===== config.mk =====
export PLATFORM = ihp-sg13g2
export DESIGN_NAME = cc_game_sequencer
export DESIGN_NICKNAME = d
export VERILOG_FILES = /design/src/rtl/cc_game_sequencer.sv
export SDC_FILE = /design/constraint.sdc
export NUM_CORES = 1
export LEC_CHECK = 0
export BUFFER_PORTS_ARGS = -buffer_cell sg13g2_buf_2
export CAP_MARGIN = 0
export CORE_AREA = 17 17 81 84
export DETAILED_ROUTE_END_ITERATION = 8
export DIE_AREA = 0 0 98 101
export PLACE_DENSITY_LB_ADDON = 0.2
export REMOVE_ABC_BUFFERS = 1
export SLEW_MARGIN = 20
export SYNTH_ARGS = -nofsm -noshare
export SYNTH_HDL_FRONTEND = slang
export SYNTH_SLANG_ARGS = --single-unit

===== constraint.sdc =====
create_clock -name CC_GAME_SEQUENCER_CLOCK_50 -period 0.8 [get_ports CC_GAME_SEQUENCER_CLOCK_50]
set_input_delay 0.12 -clock CC_GAME_SEQUENCER_CLOCK_50 [delete_from_list [all_inputs] [get_ports CC_GAME_SEQUENCER_CLOCK_50]]
set_output_delay 0.12 -clock CC_GAME_SEQUENCER_CLOCK_50 [all_outputs]
set_load 0.02 [all_outputs]

===== src/rtl/cc_game_sequencer.sv =====
// Game-flow sequencer: IDLE/PLAY/LEVELUP/CRASH/GAMEOVER/CHAMPION.
// Define CC_GAME_SEQUENCER_WIN_DEBOUNCE_EN to require WIN_HOLD-cycle wins.
module cc_game_sequencer #(
  parameter int NUMBER_LEVELS = 4,
  parameter int NUMBER_LIVES  = 3,
  parameter int WIN_HOLD      = 4
) (
  input  logic       CC_GAME_SEQUENCER_CLOCK_50,
  input  logic       CC_GAME_SEQUENCER_RESET_InHigh,
  input  logic       CC_GAME_SEQUENCER_start_InLow,
  input  logic       CC_GAME_SEQUENCER_win_InLow,
  input  logic       CC_GAME_SEQUENCER_crash_InLow,
  output logic       CC_GAME_SEQUENCER_clear_OutHigh,
  output logic       CC_GAME_SEQUENCER_frogreset_OutHigh,
  output logic [2:0] CC_GAME_SEQUENCER_level_OutBus,
  output logic [2:0] CC_GAME_SEQUENCER_lives_OutBus,
  output logic [2:0] CC_GAME_SEQUENCER_state_OutBus,
  output logic       CC_GAME_SEQUENCER_run_OutHigh
);

  typedef enum logic [2:0] {
    S_IDLE     = 3'd0,
    S_PLAY     = 3'd1,
    S_LEVELUP  = 3'd2,
    S_CRASH    = 3'd3,
    S_GAMEOVER = 3'd4,
    S_CHAMPION = 3'd5
  } state_t;

  localparam logic [2:0] LAST_LEVEL = 3'(NUMBER_LEVELS - 1);
  localparam logic [2:0] FULL_LIVES = 3'(NUMBER_LIVES);

  logic clk;
  logic rst;
  logic start_n;
  logic win_n;
  logic crash_n;

  assign clk     = CC_GAME_SEQUENCER_CLOCK_50;
  assign rst     = CC_GAME_SEQUENCER_RESET_InHigh;
  assign start_n = CC_GAME_SEQUENCER_start_InLow;
  assign win_n   = CC_GAME_SEQUENCER_win_InLow;
  assign crash_n = CC_GAME_SEQUENCER_crash_InLow;

  state_t     state;
  state_t     state_nx;
  logic [2:0] level;
  logic [2:0] level_nx;
  logic [2:0] lives;
  logic [2:0] lives_nx;
  logic       clear;
  logic       clear_nx;
  logic       frog;
  logic       frog_nx;
  logic       run;
  logic       run_nx;
  logic       win_event;
  logic       in_play;

  assign in_play = (state == S_PLAY);

`ifdef CC_GAME_SEQUENCER_WIN_DEBOUNCE_EN
  localparam logic [7:0] HOLD_LAST = 8'(WIN_HOLD - 1);

  logic [7:0] win_cnt;
  logic [7:0] win_cnt_nx;

  // Count consecutive low PLAY cycles; the WIN_HOLD-th one is the event.
  always_comb begin
    win_event  = in_play && !win_n && (win_cnt == HOLD_LAST);
    win_cnt_nx = 8'd0;
    if (in_play && !win_n && !win_event) begin
      win_cnt_nx = win_cnt + 8'd1;
    end
  end

  always_ff @(posedge clk or posedge rst) begin
    if (rst) begin
      win_cnt <= 8'd0;
    end else begin
      win_cnt <= win_cnt_nx;
    end
  end
`else
  assign win_event = in_play && !win_n;
`endif

  always_comb begin
    state_nx = state;
    level_nx = level;
    lives_nx = lives;
    clear_nx = 1'b0;
    frog_nx  = 1'b0;
    case (state)
      S_IDLE: begin
        if (!start_n) begin
          state_nx = S_PLAY;
          level_nx = 3'd0;
          lives_nx = FULL_LIVES;
          clear_nx = 1'b1;
        end
      end
      S_PLAY: begin
        if (win_event) begin
          state_nx = S_LEVELUP;
        end else if (!crash_n) begin
          state_nx = S_CRASH;
        end
      end
      S_LEVELUP: begin
        if (level >= LAST_LEVEL) begin
          state_nx = S_CHAMPION;
        end else begin
          state_nx = S_PLAY;
          level_nx = level + 3'd1;
          clear_nx = 1'b1;
        end
      end
      S_CRASH: begin
        if (lives <= 3'd1) begin
          state_nx = S_GAMEOVER;
          lives_nx = 3'd0;
        end else begin
          state_nx = S_PLAY;
          lives_nx = lives - 3'd1;
          frog_nx  = 1'b1;
        end
      end
      S_GAMEOVER, S_CHAMPION: begin
        if (!start_n) begin
          state_nx = S_IDLE;
        end
      end
      default: begin
        state_nx = S_IDLE;
      end
    endcase
    run_nx = (state_nx == S_PLAY);
  end

  always_ff @(posedge clk or posedge rst) begin
    if (rst) begin
      state <= S_IDLE;
      level <= 3'd0;
      lives <= FULL_LIVES;
      clear <= 1'b0;
      frog  <= 1'b0;
      run   <= 1'b0;
    end else begin
      state <= state_nx;
      level <= level_nx;
      lives <= lives_nx;
      clear <= clear_nx;
      frog  <= frog_nx;
      run   <= run_nx;
    end
  end

  assign CC_GAME_SEQUENCER_clear_OutHigh     = clear;
  assign CC_GAME_SEQUENCER_frogreset_OutHigh = frog;
  assign CC_GAME_SEQUENCER_level_OutBus      = level;
  assign CC_GAME_SEQUENCER_lives_OutBus      = lives;
  assign CC_GAME_SEQUENCER_state_OutBus      = state;
  assign CC_GAME_SEQUENCER_run_OutHigh       = run;

endmodule


==> impl_metrics.ini, run 1 <==
[die]
pin_count = 17
taps = 0
die_area_sq_mm = 0.00990
row_count = 17
initial_core_util_pct = 26.6
die_height_um = 101
core_sq_mm = 0.00407
die_w_um = 98

[setup_path]
cp-start-kind = flop
critPathMaxFanout = 5
crit_start = CC_GAME_SEQUENCER_state_OutBus[0]$_DFF_PP0_
critPathKind = reg2reg
r2r_cells = 5
endpoint_kind = flop
worstReg2RegEnd = CC_GAME_SEQUENCER_lives_OutBus[2]$_DFFE_PP0P_
r2r_slack_ps = 6
cp.required_ps = 860
r2r-start = CC_GAME_SEQUENCER_state_OutBus[0]$_DFF_PP0_
arrival_ps = 850

[placed_design]
io_buffers = 16
place_congestion = 0.497
dp_hpwl_um = 1670
place_ws_ps = -9.44

[clock_network]
cts-root-buf = buf_2
clock_latency_ps = 160
cts-hold-fix-buffers = 0
cts.sink_count = 12
clk_pin_slew_ps = 60
h-tree-depth = 1
cts_tree = done
max-clock-path-buffers = 2
cts_buffers = 3

[synth]
syn-instance-count = 61
yosysWarnings = 1
synth_cell_types = 23
synth_compound_area_share_pct = 11.1
synth-simple-area-share_pct = 26.8
synth.mux.area_fraction_pct = 1.68
synth-seq-cells = 12
synth_xor_area_share_pct = 0
seq_area_frac_synth_pct = 54.3
syn_area_sq_mm = 0.00108
synth_comb_area_leader = simple AND/OR/NAND/NOR gates
syn_area_per_cell_sq_um = 17.8

[hold_path]
worstHoldStart = CC_GAME_SEQUENCER_crash_InLow
hold_depth = 2
min_to = CC_GAME_SEQUENCER_state_OutBus[1]$_DFF_PP0_
hp-class = in2reg

[route]
dr.first_iter.drc_count = 35
dr_wl_metal4_um = 0
wl_per_cell_um = 21.5
wl_metal2_um = 1150
routed_wl_um = 2040
via_count = 497
drc = 0
wl_metal3_um = 897
avgViaCountPerCell = 5.23
firstDrtPassIters = 3
ant_nets = 0

[sta]
drv_fanout = 0
setup_viol = 0
hold_viol = 0
slew_viol_final = 0
skew_ps = 0.205
max_slew.worst_pin.slew_ps = 177
fmax_ghz = 1.26
fin_crit_sh_pct = 99.3
slew_headroom_pct = 93.0
min_period_ps = 794
rsz0062_at_grt = yes
layout_setup_ws_ps = 5.91

[power_and_ir_drop]
ir_drop_uv = 14500
p_sw_share_pct = 31.0
intPower_w = 0.00163
clockPowerShare_pct = 7.9
fin_total_pwr_w = 0.00237
netSwitchingPower_w = 0.000734
powerDensity_mw_per_mm2 = 1690
p_comb_share_pct = 41.7
p_leak_nw = 171
pwr-share-seq_pct = 50.4

[outcome]
outcome = complete, no violations

[layout]
nets = 102
n_antenna_cell = 0
area_delta_synth_final_pct = 29.3
drive_gt1_share_pct = 40.0

[grt]
grt_pass1_vias = 502
antenna_found_initial = 0
grt_usage_pct = 3.01
grt_max_degree = 9
grt_pass1_wl_um = 3210
grt-ovfl-total = 0

[flow_run]
drv_cap = 0
==> worst max path at each step <==
stage                                               endpoint
5_1_grt        CC_GAME_SEQUENCER_lives_OutBus[2]$_DFFE_PP0P_
6_report       CC_GAME_SEQUENCER_lives_OutBus[2]$_DFFE_PP0P_
4_1_cts              CC_GAME_SEQUENCER_run_OutHigh$_DFF_PP0_
3_5_place_dp   CC_GAME_SEQUENCER_lives_OutBus[1]$_DFFE_PP1P_
2_1_floorplan        CC_GAME_SEQUENCER_run_OutHigh$_DFF_PP0_
3_3_place_gp   CC_GAME_SEQUENCER_lives_OutBus[1]$_DFFE_PP1P_
==> state kept, by name (all words and copies together) (netlist names) <==
signal	cells
CC_GAME_SEQUENCER_frogreset_OutHigh	1
CC_GAME_SEQUENCER_level_OutBus	3
CC_GAME_SEQUENCER_run_OutHigh	1
CC_GAME_SEQUENCER_clear_OutHigh	1
CC_GAME_SEQUENCER_lives_OutBus	3
CC_GAME_SEQUENCER_state_OutBus	3
==> placed cells by master, fill, tap and decap left out <==
cell | netlist | layout
nor3_1 | 2 | 1
and2_1 | 1 | 1
nand2_2 | 1 | 2
a21oi_2 | 1 | 2
nand4_1 | 1 | 1
buf_2 | 0 | 20
nand2b_2 | 1 | 1
nand3_1 | 3 | 3
dfrbpq_2 | 0 | 4
inv_1 | 8 | 8
nor4_2 | 2 | 2
nor2_2 | 0 | 3
nand3b_1 | 2 | 2
o21ai_1 | 1 | 1
buf_1 | 0 | 14
nor2b_2 | 1 | 1
a21o_1 | 1 | 1
nor2b_1 | 3 | 3
a21oi_1 | 6 | 5
nor3_2 | 1 | 2
nor2_1 | 8 | 5
mux2_1 | 1 | 1
dfrbpq_1 | 12 | 8
a221oi_1 | 2 | 2
buf_8 | 1 | 1
nand2b_1 | 1 | 1
==> logic make-up (layout without fill, tap and decap cells) <==
logic type | count (synthesis) | in the layout
compound gates | 11 | 11
simple gates | 28 | 28
mux | 1 | 1
flops | 12 | 12
buf+inv | 9 | 43
==> area by class of cell <==
| type | instances | area [sq um] |
|---|---|---|
| Fill cell | 283 | 2670 |
| Inverter | 8 | 43.5 |
| Clock buffer | 3 | 27.2 |
| Timing Repair Buffer | 32 | 279 |
| Multi-Input combinational cell | 40 | 455 |
| Sequential cell | 12 | 595 |
==> metal layers <==
metal   vias up  part of all wire, %  track usage, %
Metal1      287                    -               -
Metal2      210                   56            7.66
Metal3        0                   44            4.69
Metal4        0                    0               0
Metal5        -                    0               0
==> stage by stage <==
stage	setup TNS [ps]	cell area, sq um	hold slack, ps	cells	util, %
3_5_place_dp	-9.44	1320	292	89	32.3
4_1_cts	0	1350	108	93	33.2
2_1_floorplan	-143	1060	220	60	-
6_report	0	1400	100	95	34.4
5_1_grt	-144	1400	85.2	95	34.4
3_3_place_gp	0	1320	297	89	32.3
==> critical path, cell delays in order (launching register included) <==
cell      delay (ps)
dfrbpq_2         220
nor2b_2          120
nand3_1          160
buf_1            110
nor2_2            40
nor3_1            30
==> power by group through the flow <==
stage	sequential (W)	clock [W]	combinational, W
final	0.00119	0.000187	0.000986
after global routing	0.00121	0.000216	0.00109
after CTS	0.00119	0.000201	0.000957
after detailed placement	0.00120	0	0.000948
after global placement	0.00120	0	0.000948
after floorplan	0.00131	0	0.000434
==> repair_timing <==
action / 4_1_cts / 5_1_grt
setup buffers: 1 / 2
pin swaps: 2 / 3
setup endpoints to repair: 3 / 6
gates resized for setup: 2 / 9
==> cells in the mapped netlist <==
| cell | instances | share of area (%) |
|---|---|---|
| nand2_2 | 1 | 1.0 |
| nor3_1 | 2 | 1.7 |
| and2_1 | 1 | 0.84 |
| o21ai_1 | 1 | 0.84 |
| nor2_1 | 8 | 5.4 |
| mux2_1 | 1 | 1.7 |
| nor2b_1 | 3 | 2.5 |
| nand2b_1 | 1 | 0.84 |
| dfrbpq_1 | 12 | 54 |
| nand3b_1 | 2 | 2.3 |
| nor3_2 | 1 | 1.5 |
| a221oi_1 | 2 | 2.7 |
| a21o_1 | 1 | 1.2 |
| nand4_1 | 1 | 1.0 |
| nor4_2 | 2 | 4.0 |
| nand2_1 | 1 | 0.67 |
| nor2b_2 | 1 | 1.2 |
| nand2b_2 | 1 | 1.3 |
| inv_1 | 8 | 4.0 |
| nand3_1 | 3 | 2.5 |
| a21oi_1 | 6 | 5.0 |
| a21oi_2 | 1 | 1.3 |
| buf_8 | 1 | 2.2 |
Power figures use the tool's default switching activity.
==> run 2: changes to the inputs <==
--- a/config.mk
+++ b/config.mk
@@ -10,6 +10,7 @@
 export CORE_AREA = 17 17 81 84
 export DETAILED_ROUTE_END_ITERATION = 8
 export DIE_AREA = 0 0 98 101
+export MAX_ROUTING_LAYER = Metal4
 export PLACE_DENSITY_LB_ADDON = 0.2
 export REMOVE_ABC_BUFFERS = 1
 export SLEW_MARGIN = 20
==> impl_metrics.ini, run 2 (same netlist as run 1, synthesis figures left out) <==
[setup_path]
endpoint_kind = flop
crit_path_cell_trace = nor2b_2, nand3_1, buf_1, nor2_2, nor3_1
cp-start-kind = flop
r2r_cells = 5
worstReg2RegEnd = CC_GAME_SEQUENCER_lives_OutBus[2]$_DFFE_PP0P_
critPathKind = reg2reg
cp.required_ps = 860
critPathMaxFanout = 5
slowest_stage = dfrbpq_2
r2r-start = CC_GAME_SEQUENCER_state_OutBus[0]$_DFF_PP0_
r2r_slack_ps = 0.6
arrival_ps = 860
max_stage_delay_ps = 220

[die]
pin_count = 17
die_area_sq_mm = 0.00990
die_w_um = 98
core_sq_mm = 0.00407
die_height_um = 101
taps = 0
row_count = 17
initial_core_util_pct = 26.6

[clock_network]
cts_tree = done
clk_pin_slew_ps = 70
cts.sink_count = 12
cts_buffers = 3
cts-hold-fix-buffers = 0
clock_latency_ps = 170
cts-root-buf = buf_2
h-tree-depth = 1
max-clock-path-buffers = 2

[layout]
area_delta_synth_final_pct = 29.3
fillers = 283
mostFrequentLayoutCells = buf_2, buf_1, dfrbpq_1, inv_1
final_util_pct = 34.4
mostFrequentLayoutCell = buf_2
n_antenna_cell = 0
drive_gt1_share_pct = 40.0
nets = 102

[grt]
antenna_found_initial = 0
grt_pass1_wl_um = 3220
grt_usage_pct = 4.16
grt_max_degree = 9
grt-ovfl-total = 0
grt_pass1_vias = 503

[power_and_ir_drop]
ir_drop_uv = 14600
p_leak_nw = 171
fin_total_pwr_w = 0.00237
powerDensity_mw_per_mm2 = 1690

[route]
firstDrtPassIters = 3
via_count = 502
ant_nets = 0
dr.first_iter.drc_count = 33
avgViaCountPerCell = 5.28
drc = 0
routed_wl_um = 2060
wl_per_cell_um = 21.6

[sta]
slew_viol_final = 0
max_slew.worst_pin.slew_ps = 172
rsz0062_at_grt = yes
setup_viol = 0
skew_ps = 2.47
fmax_ghz = 1.25
slew_headroom_pct = 93.1
fin_crit_sh_pct = 99.9
drv_fanout = 0
hold_viol = 0
min_period_ps = 799

[placed_design]
dp_hpwl_um = 1670
io_buffers = 16
place_congestion = 0.615

[hold_path]
hp-class = in2reg
worstHoldStart = CC_GAME_SEQUENCER_crash_InLow
min_to = CC_GAME_SEQUENCER_state_OutBus[1]$_DFF_PP0_
hold_depth = 2

[flow_run]
drv_cap = 0

[outcome]
outcome = complete, no violations
==> run 2: cell counts in the layout (fill, tap and decap cells not counted) <==
No cell type changed its count.
==> run 2: layer usage <==
metal / GRT usage (%) / vias to the layer above / wire length, um
Metal1: - / 287 / -
Metal2: 7.66 / 215 / 1160
Metal5: - / - / 0
Metal4: 0 / 0 / 0
Metal3: 4.69 / 0 / 899
==> run 2: worst max-delay path by stage <==
stage,from,end,slack [ps],cells after the start
6_report,CC_GAME_SEQUENCER_state_OutBus[0]$_DFF_PP0_,CC_GAME_SEQUENCER_lives_OutBus[2]$_DFFE_PP0P_,0.6,5
3_3_place_gp,CC_GAME_SEQUENCER_state_OutBus[0]$_DFF_PP0_,CC_GAME_SEQUENCER_lives_OutBus[1]$_DFFE_PP1P_,0.5,4
4_1_cts,CC_GAME_SEQUENCER_state_OutBus[1]$_DFF_PP0_,CC_GAME_SEQUENCER_run_OutHigh$_DFF_PP0_,9,4
5_1_grt,CC_GAME_SEQUENCER_state_OutBus[0]$_DFF_PP0_,CC_GAME_SEQUENCER_lives_OutBus[2]$_DFFE_PP0P_,-60,5
2_1_floorplan,CC_GAME_SEQUENCER_state_OutBus[1]$_DFF_PP0_,CC_GAME_SEQUENCER_run_OutHigh$_DFF_PP0_,-80,4
3_5_place_dp,CC_GAME_SEQUENCER_state_OutBus[0]$_DFF_PP0_,CC_GAME_SEQUENCER_lives_OutBus[1]$_DFFE_PP1P_,-9,4
==> run 2: stage by stage <==
stage	worst slack, ps	setup TNS (ps)	area [sq um]	cells	hold slack, ps
finish	0.595	0	1400	95	97.2
global route	-63.7	-144	1400	95	85.6
CTS	8.50	0	1350	93	108
detailed placement	-9.44	-9.44	1320	89	292
global placement	0.549	0	1320	89	297
floorplan	-84.7	-143	1060	60	220
==> run 2: power by group <==
part | internal [W] | total [W] | switching [W]
Combinational | 0.000448 | 0.000989 | 0.000541
Sequential | 0.00111 | 0.00119 | 0.0000836
Clock | 0.0000750 | 0.000190 | 0.000115
==> run 2: repair_timing <==
action | CTS | global route
endpoints found under the setup margin | 3 | 6
setup buffers | 1 | 2
resized for setup | 2 | 9
gates cloned | 0 | 0
pin swaps | 2 | 3
==> run 2: area by class of cell <==
| class | instances | area, sq um | share of cell area [%] |
|---|---|---|---|
| multi-input combinational | 40 | 455 | 32.5 |
| sequential | 12 | 595 | 42.5 |
| inverter | 8 | 43.5 | 3.11 |
| clock buffer | 3 | 27.2 | 1.94 |
| timing repair buffer | 32 | 279 | 19.9 |
==> run 2: critical path, delay by kind of cell (launching register included) <==
family / cells / cell delay [ps]
buffers and inverters: 1 / 110
DFF: 1 / 220
and+or+nand+nor: 4 / 350
==> run 3: changes to the inputs <==
==> constraint.sdc (replaced) <==
create_clock -name CC_GAME_SEQUENCER_CLOCK_50 -period 1 [get_ports CC_GAME_SEQUENCER_CLOCK_50]
set_input_delay 0.15 -clock CC_GAME_SEQUENCER_CLOCK_50 [delete_from_list [all_inputs] [get_ports CC_GAME_SEQUENCER_CLOCK_50]]
set_output_delay 0.15 -clock CC_GAME_SEQUENCER_CLOCK_50 [all_outputs]
set_load 0.02 [all_outputs]
==> impl_metrics.ini, run 3 (same netlist as run 1, synthesis figures left out) <==
[clock_network]
cts.sink_count = 12
postCtsSetupRepairBufs = 0
cts_buffers = 3
post_cts_resize_count = 0
cts_tree = done
clk_pin_slew_ps = 70
clock_latency_ps = 170
max-clock-path-buffers = 2
h-tree-depth = 1
cts-hold-fix-buffers = 0
cts-root-buf = buf_2

[hold_path]
hp-class = in2reg
min_to = CC_GAME_SEQUENCER_state_OutBus[1]$_DFF_PP0_
hold_depth = 2
worstHoldStart = CC_GAME_SEQUENCER_crash_InLow

[layout]
n_antenna_cell = 0
area_delta_synth_final_pct = 17.4
mostFrequentLayoutCell = buf_2
seq_area_sq_um = 588
multi_input_area_sq_um = 428
mostFrequentLayoutCells = buf_2, dfrbpq_1, inv_1, nor2_1, a21oi_1
drive_gt1_share_pct = 34.1
nets = 89
fillers = 282

[sta]
layout_setup_ws_ps = 144
slew_viol_final = 0
drv_fanout = 0
slew_headroom_pct = 91.9
fin_crit_sh_pct = 85.6
fmax_ghz = 1.17
min_period_ps = 856
rsz0062_at_grt = no
hold_viol = 0
setup_viol = 0
fin_setup_tns_ps = 0
max_slew.worst_pin.slew_ps = 203
skew_ps = 6.52

[die]
die_area_sq_mm = 0.00990
die_w_um = 98
taps = 0
pin_count = 17
row_count = 17
initial_core_util_pct = 26.6
core_sq_mm = 0.00407
die_height_um = 101

[power_and_ir_drop]
p_leak_nw = 178
ir_drop_uv = 6080
powerDensity_mw_per_mm2 = 1390

[setup_path]
critPathKind = reg2reg
endpoint_kind = flop
cp-start-kind = flop
r2r_slack_ps = 140
worstReg2RegEnd = CC_GAME_SEQUENCER_lives_OutBus[0]$_DFFE_PP1P_
cp.required_ps = 1030
arrival_ps = 890
r2r_cells = 4
r2r-start = CC_GAME_SEQUENCER_state_OutBus[1]$_DFF_PP0_
critPathMaxFanout = 8

[placed_design]
place_ws_ps = 155
dp_hpwl_um = 1530
place_congestion = 0.615
io_buffers = 16

[route]
avgViaCountPerCell = 5.95
firstDrtPassIters = 4
dr.first_iter.drc_count = 19
wl_per_cell_um = 22.8
ant_nets = 0
routed_wl_um = 1870
via_count = 488
drc = 0

[grt]
grt_pass1_vias = 517
antenna_found_initial = 0
grt_pass1_wl_um = 3180
grt_usage_pct = 4.14
grt_max_degree = 9
grt-ovfl-total = 0

[outcome]
outcome = complete, no violations

[flow_run]
drv_cap = 0
run 3: changes by cell type in the layout (fill, tap and decap cells not counted), moves of 3 or more:
cell	delta
dfrbpq_2	-4
buf_1	-13
nor2_2	-3
nor2_1	+3
dfrbpq_1	+4
run 3: worst max-delay path, cell delays in order, from the launching register on:
cell	delay (ps)
dfrbpq_1	240
buf_2	150
nor2_1	90
a21o_1	130
a221oi_1	110
run 3: cell type report:
| class | count | share of cell area (%) |
|---|---|---|
| multi-input combinational | 40 | 33.7 |
| sequential | 12 | 46.2 |
| inverter | 8 | 3.42 |
| timing repair buffer | 19 | 14.6 |
| clock buffer | 3 | 2.14 |
run 3: where the power goes:
part / switching [W] / internal (W) / total [W]
sequential: 0.0000855 / 0.000878 / 0.000964
clock: 0.0000938 / 0.0000601 / 0.000154
combinational: 0.000372 / 0.000276 / 0.000648
total: 0.000551 / 0.00121 / 0.00177
run 3: metrics by stage:
step | hold WS [ps] | instances | total power (W) | utilization (%) | area [sq um]
after CTS | 146 | 82 | 0.00179 | 31.2 | 1270
after floorplan | 250 | 60 | 0.00140 | - | 1060
after detailed placement | 302 | 79 | 0.00164 | 30.6 | 1240
after global placement | 302 | 79 | 0.00164 | 30.6 | 1240
after global routing | 151 | 82 | 0.00189 | 31.2 | 1270
final | 159 | 82 | 0.00177 | 31.2 | 1270
run 3: per-layer routing:
layer   track usage (%)  wire, um  up-vias
Metal5                -         0        -
Metal2             7.66      1000      223
Metal4                0        14        0
Metal3             4.61       851        4
Metal1                -         -      261
run 3: how the worst max path moves through the flow:
stage	startpoint	end	slack, ps	cells after the start
global route	CC_GAME_SEQUENCER_state_OutBus[2]$_DFF_PP0_	CC_GAME_SEQUENCER_run_OutHigh$_DFF_PP0_	50	4
global placement	CC_GAME_SEQUENCER_state_OutBus[2]$_DFF_PP0_	CC_GAME_SEQUENCER_run_OutHigh$_DFF_PP0_	160	4
floorplan	CC_GAME_SEQUENCER_state_OutBus[1]$_DFF_PP0_	CC_GAME_SEQUENCER_run_OutHigh$_DFF_PP0_	120	4
finish	CC_GAME_SEQUENCER_state_OutBus[1]$_DFF_PP0_	CC_GAME_SEQUENCER_lives_OutBus[0]$_DFFE_PP1P_	140	4
detailed placement	CC_GAME_SEQUENCER_state_OutBus[1]$_DFF_PP0_	CC_GAME_SEQUENCER_lives_OutBus[0]$_DFFE_PP1P_	150	4
CTS	CC_GAME_SEQUENCER_state_OutBus[1]$_DFF_PP0_	CC_GAME_SEQUENCER_lives_OutBus[0]$_DFFE_PP1P_	130	4
